**src/rtl/mc_window_gen.sv**
```systemverilog
// Multi-channel 3x3 sliding-window generator for raster-scanned frames.
// Two line buffers supply the rows above; a one-deep output register handles backpressure.
module mc_window_gen #(
   parameter int CH    = 2,
   parameter int DW    = 16,
   parameter int IMG_W = 8,
   parameter int IMG_H = 8
) (
   input  logic                   clk,
   input  logic                   rst,
   input  logic [CH*DW-1:0]       i_data,
   input  logic                   i_data_valid,
   output logic                   i_ready,
   input  logic                   i_flush,
   output logic [CH*9*DW-1:0]     o_window,
   output logic                   o_valid,
   input  logic                   o_ready,
   output logic                   o_eof
);

   localparam int CW = $clog2(IMG_W);
   localparam int RW = $clog2(IMG_H);

   logic [CW-1:0]    col;
   logic [RW-1:0]    row;
   logic             take;
   logic             qualify;
   logic             last_col;
   logic             last_row;
   logic [CH*DW-1:0] line1 [IMG_W];
   logic [CH*DW-1:0] line2 [IMG_W];
   logic [CH*DW-1:0] up1;
   logic [CH*DW-1:0] up2;

   assign i_ready  = !o_valid || o_ready;
   // A flushed pixel is dropped, so it never counts as taken.
   assign take     = i_data_valid && i_ready && !i_flush;
   assign last_col = (col == CW'(IMG_W - 1));
   assign last_row = (row == RW'(IMG_H - 1));
   assign qualify  = take && (col >= CW'(2)) && (row >= RW'(2));
   assign up1      = line1[col];
   assign up2      = line2[col];

   always_ff @(posedge clk or posedge rst) begin
      if (rst) begin
         col <= '0;
         row <= '0;
      end else if (i_flush) begin
         col <= '0;
         row <= '0;
      end else if (take) begin
         if (last_col) begin
            col <= '0;
            row <= last_row ? '0 : row + RW'(1);
         end else begin
            col <= col + CW'(1);
         end
      end
   end

   // NOTE: line buffers are storage, not control state; they carry no reset because
   // the row>=2 qualification guarantees both rows are rewritten before they are read.
   always_ff @(posedge clk) begin
      if (take) begin
         line2[col] <= up1;
         line1[col] <= i_data;
      end
   end

   // The window shift register doubles as the output register; it can only move
   // when i_ready is high, so a stalled window is held automatically.
   always_ff @(posedge clk or posedge rst) begin
      if (rst) begin
         o_window <= '0;
      end else if (take) begin
         for (int c = 0; c < CH; c++) begin
            for (int r = 0; r < 3; r++) begin
               o_window[(c*9 + r*3)*DW     +: DW] <= o_window[(c*9 + r*3 + 1)*DW +: DW];
               o_window[(c*9 + r*3 + 1)*DW +: DW] <= o_window[(c*9 + r*3 + 2)*DW +: DW];
            end
            o_window[(c*9 + 2)*DW +: DW] <= up2[c*DW +: DW];
            o_window[(c*9 + 5)*DW +: DW] <= up1[c*DW +: DW];
            o_window[(c*9 + 8)*DW +: DW] <= i_data[c*DW +: DW];
         end
      end
   end

   always_ff @(posedge clk or posedge rst) begin
      if (rst) begin
         o_valid <= 1'b0;
         o_eof   <= 1'b0;
      end else if (i_flush) begin
         o_valid <= 1'b0;
         o_eof   <= 1'b0;
      end else if (qualify) begin
         o_valid <= 1'b1;
         o_eof   <= last_col && last_row;
      end else if (o_ready) begin
         o_valid <= 1'b0;
         o_eof   <= 1'b0;
      end
   end

endmodule
```
**config.mk**
```make
export PLATFORM = asap7
export DESIGN_NAME = mc_window_gen
export DESIGN_NICKNAME = d
export VERILOG_FILES = /design/src/rtl/mc_window_gen.sv
export SDC_FILE = /design/constraint.sdc
export NUM_CORES = 1
export LEC_CHECK = 0
export BUFFER_PORTS_ARGS = -buffer_cell BUFx2_ASAP7_75t_R
export CORE_ASPECT_RATIO = 1.25
export CORE_MARGIN = 2
export CORE_UTILIZATION = 60
export CORNER = TC
export CTS_BUF_LIST = BUFx4_ASAP7_75t_R BUFx8_ASAP7_75t_R BUFx16f_ASAP7_75t_R
export CTS_CLUSTER_SIZE = 12
export DETAILED_ROUTE_END_ITERATION = 6
export PLACE_DENSITY = 0.81
export SYNTH_ARGS = -nofsm -noshare
export SYNTH_HDL_FRONTEND = slang
export SYNTH_SLANG_ARGS = --single-unit
```
**constraint.sdc**
```tcl
# times in ps, capacitances in fF
create_clock -name clk -period 1320 [get_ports clk]
set_input_delay 396 -clock clk [delete_from_list [all_inputs] [get_ports clk]]
set_output_delay 396 -clock clk [all_outputs]
set_load 10 [all_outputs]
```
==> metrics, run 1 <==
Worst Setup Start Kind=input port; Num CTS Buffers=slightly below 80; Slew HR=0.118; clk sinks=808; wire per inst=between 2 and 3 µm; grt ovf=0; hold path depth=2; Setup Buffers After CTS=0; Ys Warns=2; Hold EP=line1[1][11]; min-delay src=line1[1][11]; logic gate share of total power=0.318; Final Hold Fails=0; Final Max Slew Viols=0; Die H=38.4 µm; Crit Reg-Reg Endpoint=line2[5][7]; M4 WL=approximately 1500 µm; end-of-flow core utilization=0.659; Die ar.=1210 µm²; DRC Markers=0; Synth Register Bits=808; Worst IR Drop VDD=between 2 and 3 mV; Main synth FF type=DFFHQNx1; area delta synth->final=8.33%; drt initial violations=973; Synth cell types=34; highest net fanout along the worst path=5; Post-layout nets=4323; Final GP Congestion=0.570; worst-margin pin slew=about 280 ps; cells after synthesis=3931; GRT Total Usage=0.116; Clock Path Buffers=3; Worst-Skew Late Latency=103 ps; synthesized cell area=568 µm²; Crit path required time=924 ps; die span in x=31.5 µm; Critical Path End Type=output pin; FF-to-FF Start=col[1]; switching share of power=0.336; Internal=1720 µW; DRT Pass-1 Iters=5; RSZ-0062 raised after global routing=no; Vias=36700; first-pass GRT wire length=18200 µm; leakage=0.481 µW; Routed Antenna Nets=0; CP arrival=478 ps; dominant cell type by area after synthesis=DFFHQNx1; Tmin final=874 ps; Pwr per Cell Area=4210 nW/µm²; crit share post-route=0.662; # resized after CTS=0; share of power burned in registers=0.405; via density per instance=7.90; status=finished, final reports clean; r2r setup slk=714 ps; Initial Util=0.608; crit path launch=o_ready; vias in the first global route=32100; Hold WC Path Type=register to register; clock-pin slew on the worst setup and hold paths=12 ps; Max Freq=1140 MHz; clk_skew=about 10 ps; PortBufs=327; # Max-Cap Violations=0; kind of critical path=input port to output pin; Routed WL=12100 µm; sequential area share after synthesis=0.461; Site Rows=126; half-perimeter wire length after placement=7480 µm; routed length on M2=4410 µm; Clock Tree Root=BUFx8; CTS H-tree depth=3; CTS tree=built; I/O pin total=around 330; M3 wire len=5810 µm; share of the synthesized area in the top cell type=0.263; largest net degree at the start of global routing=131; Core Area=between 900 and 1000 µm²; Synth area leaders=DFFHQNx1 (26%), DFFASRHQNx1 (20%), NAND2x1 (13%); Setup TNS Final=0 ps; # setup viols final=0; Net Switching=870 µW; r2r worst-path depth=6; syn avg cell area=0.144 µm²; Hold Buf Count CTS=0; clock group share of total power=0.278; Ant. Diodes=0; share of layout cells above drive strength 1=0.352; async set-reset flop share out of synthesis=0.366
critical path, stage by stage:
cell and delay, ps:
BUFx2 21, OR2x2 24, BUFx2 35
cells by family after synthesis:
| family | after synthesis | share of synthesized area |
|---|---|---|
| simple gates | 1209 | 0.187 |
| buf+inv | 830 | 0.0927 |
| flops | 808 | 0.461 |
| compound gates | 1078 | 0.258 |
| xor+xnor | 5 | 0.00141 |
| other cells | 1 | 0.0000771 |
registers in the layout (all words and copies together), names as in the netlist:
signal	flops
o_valid	1
o_eof	1
row	3
o_window	288
line1	256
col	3
line2	256
cells in the mapped netlist, types with 2 or more instances:
library cell	n
BUFx6f	24
OR5x1	6
AND4x1	2
BUFx3	130
NAND2x1	813
AO32x1	17
INVx1	438
BUFx2	210
BUFx4f	24
AND3x1	3
OA31x2	288
OA21x2	494
OR2x2	2
AO33x2	47
XOR2x2	2
NOR2x1	54
OA211x2	128
AO21x1	101
AND2x2	62
DFFHQNx1	512
OR4x1	2
OR3x1	262
XNOR2x2	3
DFFASRHQNx1	296
OAI21x1	2
cells in the final DEF, fill, tap and decap left out, types with 2 or more instances in the layout:
cell,synthesis,final
AND2x2,62,62
AND3x1,3,3
AND4x1,2,2
AO21x1,101,101
AO32x1,17,17
AO33x2,47,47
BUFx16f,0,69
BUFx2,210,326
BUFx24,0,2
BUFx3,130,24
BUFx4,0,45
BUFx6f,24,17
BUFx8,0,9
DFFASRHQNx1,296,296
DFFHQNx1,512,512
INVx1,438,437
INVx4,1,2
NAND2x1,813,813
NOR2x1,54,54
OA211x2,128,128
OA21x2,494,494
OA31x2,288,288
OAI21x1,2,2
OR2x2,2,2
OR3x1,262,262
OR4x1,2,2
OR5x1,6,6
TIEHIx1,1,296
XNOR2x2,3,3
XOR2x2,2,2
through the flow:
| step | std cells | hold WS (ps) | total power, µW | cell area [µm²] | worst slack (ps) |
|---|---|---|---|---|---|
| 3_3_place_gp | 4521 | 64.6 | 1870 | 585 | 446 |
| 2_1_floorplan | 4226 | 63.5 | 1770 | 581 | 104 |
| 4_1_cts | 4646 | 65.2 | 2590 | 614 | 446 |
| 5_1_grt | 4648 | 66.9 | 2650 | 615 | 445 |
| 6_report | 4648 | 64.9 | 2590 | 615 | 446 |
| 3_5_place_dp | 4521 | 64.7 | 1880 | 585 | 446 |
layout make-up:
cell class                      count  area [µm²]
Fill cell                        4507         318
Sequential cell                   808         262
Multi-Input combinational cell   2292         253
Timing Repair Buffer              370        29.3
Clock buffer                      123        28.3
Inverter                          441        19.4
Tie cell                          296        12.9
Tap cell                          316        9.21
Clock inverter                      2       0.700
worst max-delay path by stage:
stage and end:
5_1_grt i_ready, 4_1_cts i_ready, 3_3_place_gp i_ready, 6_report i_ready
3_5_place_dp i_ready, 2_1_floorplan col[0]
power groups by stage:
stage / combinational [µW] / sequential (µW) / clock, µW
final: 822 / 1050 / 718
after global routing: 852 / 1050 / 744
after CTS: 822 / 1050 / 719
after detailed placement: 818 / 1060 / 0
after global placement: 811 / 1060 / 0
after floorplan: 714 / 1060 / 0
metal layers:
metal	share of wire	track usage
M7	0	0
M5	0.024	0.0202
M4	0.13	0.0332
M2	0.37	0.278
M6	0	0
M3	0.48	0.233
Note: power is estimated with default switching activity, not from simulation.
==> run 2, diff against run 1 <==
--- a/config.mk
+++ b/config.mk
@@ -5,15 +5,16 @@
 export SDC_FILE = /design/constraint.sdc
 export NUM_CORES = 1
 export LEC_CHECK = 0
+export ABC_AREA = 1
 export BUFFER_PORTS_ARGS = -buffer_cell BUFx2_ASAP7_75t_R
 export CORE_ASPECT_RATIO = 1.25
 export CORE_MARGIN = 2
-export CORE_UTILIZATION = 60
+export CORE_UTILIZATION = 55
 export CORNER = TC
 export CTS_BUF_LIST = BUFx4_ASAP7_75t_R BUFx8_ASAP7_75t_R BUFx16f_ASAP7_75t_R
 export CTS_CLUSTER_SIZE = 12
 export DETAILED_ROUTE_END_ITERATION = 6
-export PLACE_DENSITY = 0.81
+export PLACE_DENSITY = 0.79
 export SYNTH_ARGS = -nofsm -noshare
 export SYNTH_HDL_FRONTEND = slang
 export SYNTH_SLANG_ARGS = --single-unit
==> constraint.sdc (replaced) <==
# times in ps, capacitances in fF
create_clock -name clk -period 740 [get_ports clk]
set_input_delay 222 -clock clk [delete_from_list [all_inputs] [get_ports clk]]
set_output_delay 222 -clock clk [all_outputs]
set_load 10 [all_outputs]
==> metrics, run 2 <==
r2r worst-path depth=8; sequential area share after synthesis=0.478; drt initial violations=856; largest register by flop count=o_window; crit share post-route=0.716; CTS tree=built; CTS H-tree depth=3; post-route cell area=608 µm²; Cell Chain, Critical Path=INVx3 > NAND2x2 > NOR2x2 > NAND2x2 > INVx3 > BUFx6f > NOR2x1 > AO21x1; Main synth FF type=DFFHQNx1; Crit Reg-Reg Endpoint=line1[6][31]; DRT Pass-1 Iters=4; syn avg cell area=0.137 µm²; via density per instance=7.30; M4 WL=about 1200 µm; largest net degree at the start of global routing=139; async set-reset flop share out of synthesis=0.366; # resized after CTS=0; violated checks=max-slew violations; synthesized cell area=about 550 µm²; hold path depth=1; Die H=39.3 µm; Initial Util=0.554; Worst-Skew Late Latency=103 ps; clk_skew=12.1 ps; I/O pin total=~330; top post-synthesis cells by count=NOR2x1 (753), DFFHQNx1 (512), AOI21x1 (482); grt ovf=0; first-pass GRT wire length=18100 µm; Slew HR=-0.135; FF-to-FF Start=col[2]; placed inst area=577 µm²; Routed WL=11900 µm; cells after synthesis=3995; # fillers=4911; Critical Path End Type=register; Final GP Congestion=0.567; DRC Markers=0; kind of critical path=register to register; commonest non-fill, non-tap cell in the layout=NOR2x1; PortBufs=327; clk sinks=808; Synth cell types=30; share of the synthesized area in the top cell type=0.273; Crit path max-delay family=buffers and inverters; die span in x=approximately 32 µm; commonest non-fill, non-tap cells in the layout=NOR2x1 (752), DFFHQNx1 (512), AOI21x1 (482), AO21x1 (451), INVx1 (420); slowest stage cell, crit path=DFFASRHQNx1; Post-layout nets=4496; Die ar.=about 1300 µm²; half-perimeter wire length after placement=7840 µm; Clock Path Buffers=3; Vias=35300; crit path buf inv count=3; Tmin final=530 ps; min-delay src=line1[1][23]; GRT Total Usage=0.111; max reg flops=288; Worst Setup Start Kind=register; M3 wire len=about 6200 µm; post-synthesis adder-cell area fraction=0; dominant cell type by area after synthesis=DFFHQNx1; Hold WC Path Type=register to register; r2r setup slk=210 ps; Setup Buffers After CTS=0; vias in the first global route=31800; Core Area=around 1000 µm²; highest net fanout along the worst path=34; Crit path required time=821 ps; most frequent cell after synthesis=NOR2x1; Hold Buf Count CTS=0; largest family of logic cells by synthesized area=compound AO/OA/AOI/OAI gates; Site Rows=130; Worst IR Drop VDD=about 2.9 mV; leakage=0.472 µW; Ant. Diodes=0; Setup TNS Final=0 ps; Synth area leaders=DFFHQNx1 (27%), DFFASRHQNx1 (21%), NOR2x1 (12%); Num CTS Buffers=77; Simple-Gate Fraction of Synth Area=0.185; worst-margin pin slew=363 ps; Final Hold Fails=0; Hold EP=line1[1][23]; post-synthesis xor/xnor area fraction=0; wire per inst=2.47 µm; Routed Antenna Nets=0; clock-pin slew on the worst setup and hold paths=13 ps; Clock Tree Root=BUFx8; Worst path max stage delay=123 ps; area delta synth->final=11.1%; Max Freq=between 1500 and 2000 MHz; # setup viols final=0; status=finished, violations left; complex-gate fraction of the synthesized area=0.257; RSZ-0062 raised after global routing=no; crit path launch=col[2]; Final Max Slew Viols=54; Synth Register Bits=808; Ys Warns=2; Largest regs=o_window (288), line1 (256), line2 (256); Worst Hold Margin=52.2 ps; CP arrival=611 ps; share of layout cells above drive strength 1=0.178; routed length on M2=4320 µm; # Max-Cap Violations=0; Pwr per Cell Area=7530 nW/µm²
[run 2: cell count changes in the layout (fill, tap and decap cells not counted), moves of 37 or more]
| cell | delta |
|---|---|
| AOI21x1 | +482 |
| OA211x2 | -128 |
| AND2x2 | +68 |
| NOR2x1 | +698 |
| OR3x1 | -259 |
| NOR2x2 | +37 |
| OA21x2 | -403 |
| AO33x2 | -47 |
| OA31x2 | -288 |
| AO21x1 | +350 |
| OAI21x1 | +225 |
| NAND2x1 | -615 |
[run 2: layer usage]
| metal | GRT usage | share of wire | up-vias |
|---|---|---|---|
| M7 | 0 | 0 | - |
| M3 | 0.242 | 0.52 | 1920 |
| M4 | 0.0267 | 0.10 | 279 |
| M2 | 0.255 | 0.36 | 19800 |
| M1 | - | - | 13300 |
| M5 | 0.0155 | 0.021 | 0 |
| M6 | 0 | 0 | 0 |
[run 2: logic make-up after synthesis]
| kind of cell | Yosys count |
|---|---|
| AND/OR/NAND/NOR | 1130 |
| flip-flops | 808 |
| AO/OA/AOI/OAI | 1316 |
| buffers and inverters | 740 |
| other | 1 |
[run 2: worst max-delay path by stage]
| stage | to | slack, ps | cells past startpoint |
|---|---|---|---|
| floorplan | col[0] | 116 | 1 |
| global placement | o_window[238] | 141 | 7 |
| detailed placement | o_window[238] | 140 | 7 |
| CTS | i_ready | 216 | 3 |
| global route | line2[7][12] | 196 | 7 |
| finish | line1[6][31] | 210 | 8 |
[run 2: per-stage QoR]
stage	utilization	cells	total power, µW	setup slack [ps]
3_3_place_gp	0.584	4705	3270	141
6_report	0.615	4834	4580	210
3_5_place_dp	0.584	4705	3290	140
2_1_floorplan	-	4290	3050	116
4_1_cts	0.615	4833	4590	216
5_1_grt	0.615	4834	4700	196
[run 2: final cells by class]
class                   count  area, µm²  share of cell area
flip-flops and latches    808        262               0.430
multi-input cells        2446        242               0.399
repair buffers            395       31.7              0.0521
clock buffers             124       29.1              0.0478
inverters                 435       19.5              0.0321
tie cells                 296       12.9              0.0213
well taps                 326       9.51              0.0156
clock inverters             4       1.22             0.00202
[run 2: report_power, final]
part / switching [µW] / total (µW) / internal [µW]
registers: 197 / 1850 / 1650
clock network: 511 / 1320 / 809
logic: 939 / 1410 / 473
==> run 3, diff against run 2 <==
--- a/config.mk
+++ b/config.mk
@@ -5,7 +5,7 @@
 export SDC_FILE = /design/constraint.sdc
 export NUM_CORES = 1
 export LEC_CHECK = 0
-export ABC_AREA = 1
+export ABC_AREA = 0
 export BUFFER_PORTS_ARGS = -buffer_cell BUFx2_ASAP7_75t_R
 export CORE_ASPECT_RATIO = 1.25
 export CORE_MARGIN = 2
==> constraint.sdc (replaced) <==
# times in ps, capacitances in fF
create_clock -name clk -period 481 [get_ports clk]
set_input_delay 144.3 -clock clk [delete_from_list [all_inputs] [get_ports clk]]
set_output_delay 144.3 -clock clk [all_outputs]
set_load 10 [all_outputs]
==> metrics, run 3 (synthesis gave the netlist of run 1 again) <==
DRT Pass-1 Iters=5; status=finished, violations left; max reg flops=288; drt initial violations=951; slowest stage cell, crit path=DFFASRHQNx1; Final GP Congestion=0.563; Setup Buffers After CTS=0; Max Freq=between 1500 and 2000 MHz; area delta synth->final=9.18%; crit path buf inv count=1; post-route cell area=620 µm²; violated checks=max-slew violations, negative setup slack; Hold Buf Count CTS=0; Pwr per Cell Area=11500 nW/µm²; clock-pin slew on the worst setup and hold paths=12 ps; Final Max Slew Viols=220; Initial Util=0.555; Worst Hold Margin=65.0 ps; vias in the first global route=31700; Die H=39.9 µm; PortBufs=327; Worst IR Drop VDD=4.49 mV; grt ovf=0; Die ar.=1310 µm²; kind of critical path=register to register; Post-layout nets=4346; crit share post-route=1.06; number of cells on the critical path=5; Worst path max stage delay=approximately 94 ps; Core Area=1020 µm²; Net Switching=about 2400 µW; commonest non-fill, non-tap cells in the layout=NAND2x1 (813), DFFHQNx1 (512), OA21x2 (494), INVx1 (437), BUFx2 (326); Final Hold Fails=0; share of power burned in registers=0.404; clock group share of total power=0.278; highest net fanout along the worst path=176; CP arrival=588 ps; largest net degree at the start of global routing=177; CTS tree=built; share of layout cells above drive strength 1=0.356; Slew HR=-0.822; DRC Markers=0; # Max-Cap Violations=0; I/O pin total=between 300 and 400; Non-Filler Instances=~4700; clk sinks=808; largest register by flop count=o_window; die span in x=32.7 µm; Ant. Diodes=0; Num CTS Buffers=77; placed inst area=slightly below 600 µm²; # resized after CTS=0; Clock Path Buffers=3; via density per instance=7.83; wire per inst=roughly 2.5 µm; Placed Cells=4560; Critical Path End Type=register; Worst-Skew Late Latency=102 ps; Crit path required time=557 ps; logic gate share of total power=0.318; worst-margin pin slew=583 ps; Crit path max-delay family=simple AND/OR/NAND/NOR gates; Clock Tree Root=BUFx8; hold path depth=2; Routed Antenna Nets=0; switching share of power=0.336; half-perimeter wire length after placement=7670 µm; Largest regs=o_window (288), line1 (256), line2 (256); commonest non-fill, non-tap cell in the layout=NAND2x1; Cell Chain, Critical Path=BUFx10 > NAND2x1 > OA211x2 > OA21x2 > OR3x1; GRT Total Usage=0.105; Internal=~4700 µW; Vias=36700; RSZ-0062 raised after global routing=no; Tmin final=512 ps; clk_skew=11.3 ps; first-pass GRT wire length=between 15000 and 20000 µm; Hold WC Path Type=register to register; # setup viols final=12; Routed WL=11900 µm; leakage=0.492 µW; final worst slack=-30.8 ps; CTS H-tree depth=3; r2r worst-path depth=5; Worst Setup Start Kind=register; Site Rows=132
==> run 3: cell types whose count changed in the layout (fill, tap and decap cells not counted), sizes merged, moves of 16 or more <==
cell / before / now
AO21: 451 / 101
NAND2: 203 / 813
AO32: 1 / 17
OAI21: 227 / 2
OAI22: 32 / 0
AND2: 130 / 62
NOR2: 789 / 54
OR3: 3 / 262
OA21: 91 / 494
OA211: 0 / 128
OA31: 0 / 288
AOI22: 32 / 0
AO33: 0 / 47
AOI21: 482 / 0
==> run 3: routing by layer <==
layer  vias to the layer above  wire, µm  GRT usage
M2                       20600      4510      0.262
M3                        2415      5650      0.207
M1                       13400         -          -
M5                           2       242     0.0168
M7                           -         1   0.000168
M4                         297      1500     0.0285
M6                           2         2   0.000187
==> run 3: area by class of cell <==
type / instances / area, µm²
fill: 4820 / 402
tie: 296 / 12.9
clock inverter: 2 / 0.467
clock buffer: 123 / 28.5
timing repair buffer: 393 / 33.7
multi-input combinational: 2292 / 253
tap: 331 / 9.65
sequential: 808 / 262
inverter: 441 / 19.5
==> run 3: worst reg2reg max path, delay by kind of cell, from the launching register on <==
kind	cells	stage delay [ps]
buffers and inverters	1	55
AO/OA/AOI/OAI	2	67
flip-flops	1	94
AND/OR/NAND/NOR	2	273
==> run 3: worst paths after layout <==
| path | start | slack, ps | end |
|---|---|---|---|
| min | line1[1][0] | 65 | line1[1][0] |
| min in group asynchronous | rst | 66 | o_window[96] |
| max | col[1] | -31 | o_window[38] |
| max reg2reg | col[1] | -31 | o_window[38] |
| max in group asynchronous | rst | 273 | o_window[132] |
| min reg2reg | line1[1][0] | 65 | line1[1][0] |
==> run 3: power groups by stage <==
stage	logic, µW	clock network (µW)	registers, µW
floorplan	1960	0	2890
global placement	2240	0	2910
detailed placement	2250	0	2920
CTS	2260	1980	2870
global route	2340	2050	2890
finish	2260	1980	2870
==> run 3: per-stage QoR <==
| step | power [µW] | setup TNS (ps) | utilization | setup WS, ps |
|---|---|---|---|---|
| 2_1_floorplan | 4850 | 0 | - | 74.0 |
| 3_3_place_gp | 5150 | 0 | 0.578 | 60.6 |
| 3_5_place_dp | 5170 | 0 | 0.578 | 58.0 |
| 4_1_cts | 7120 | 0 | 0.606 | 81.5 |
| 5_1_grt | 7290 | 0 | 0.606 | 56.7 |
| 6_report | 7110 | -200 | 0.606 | -30.8 |
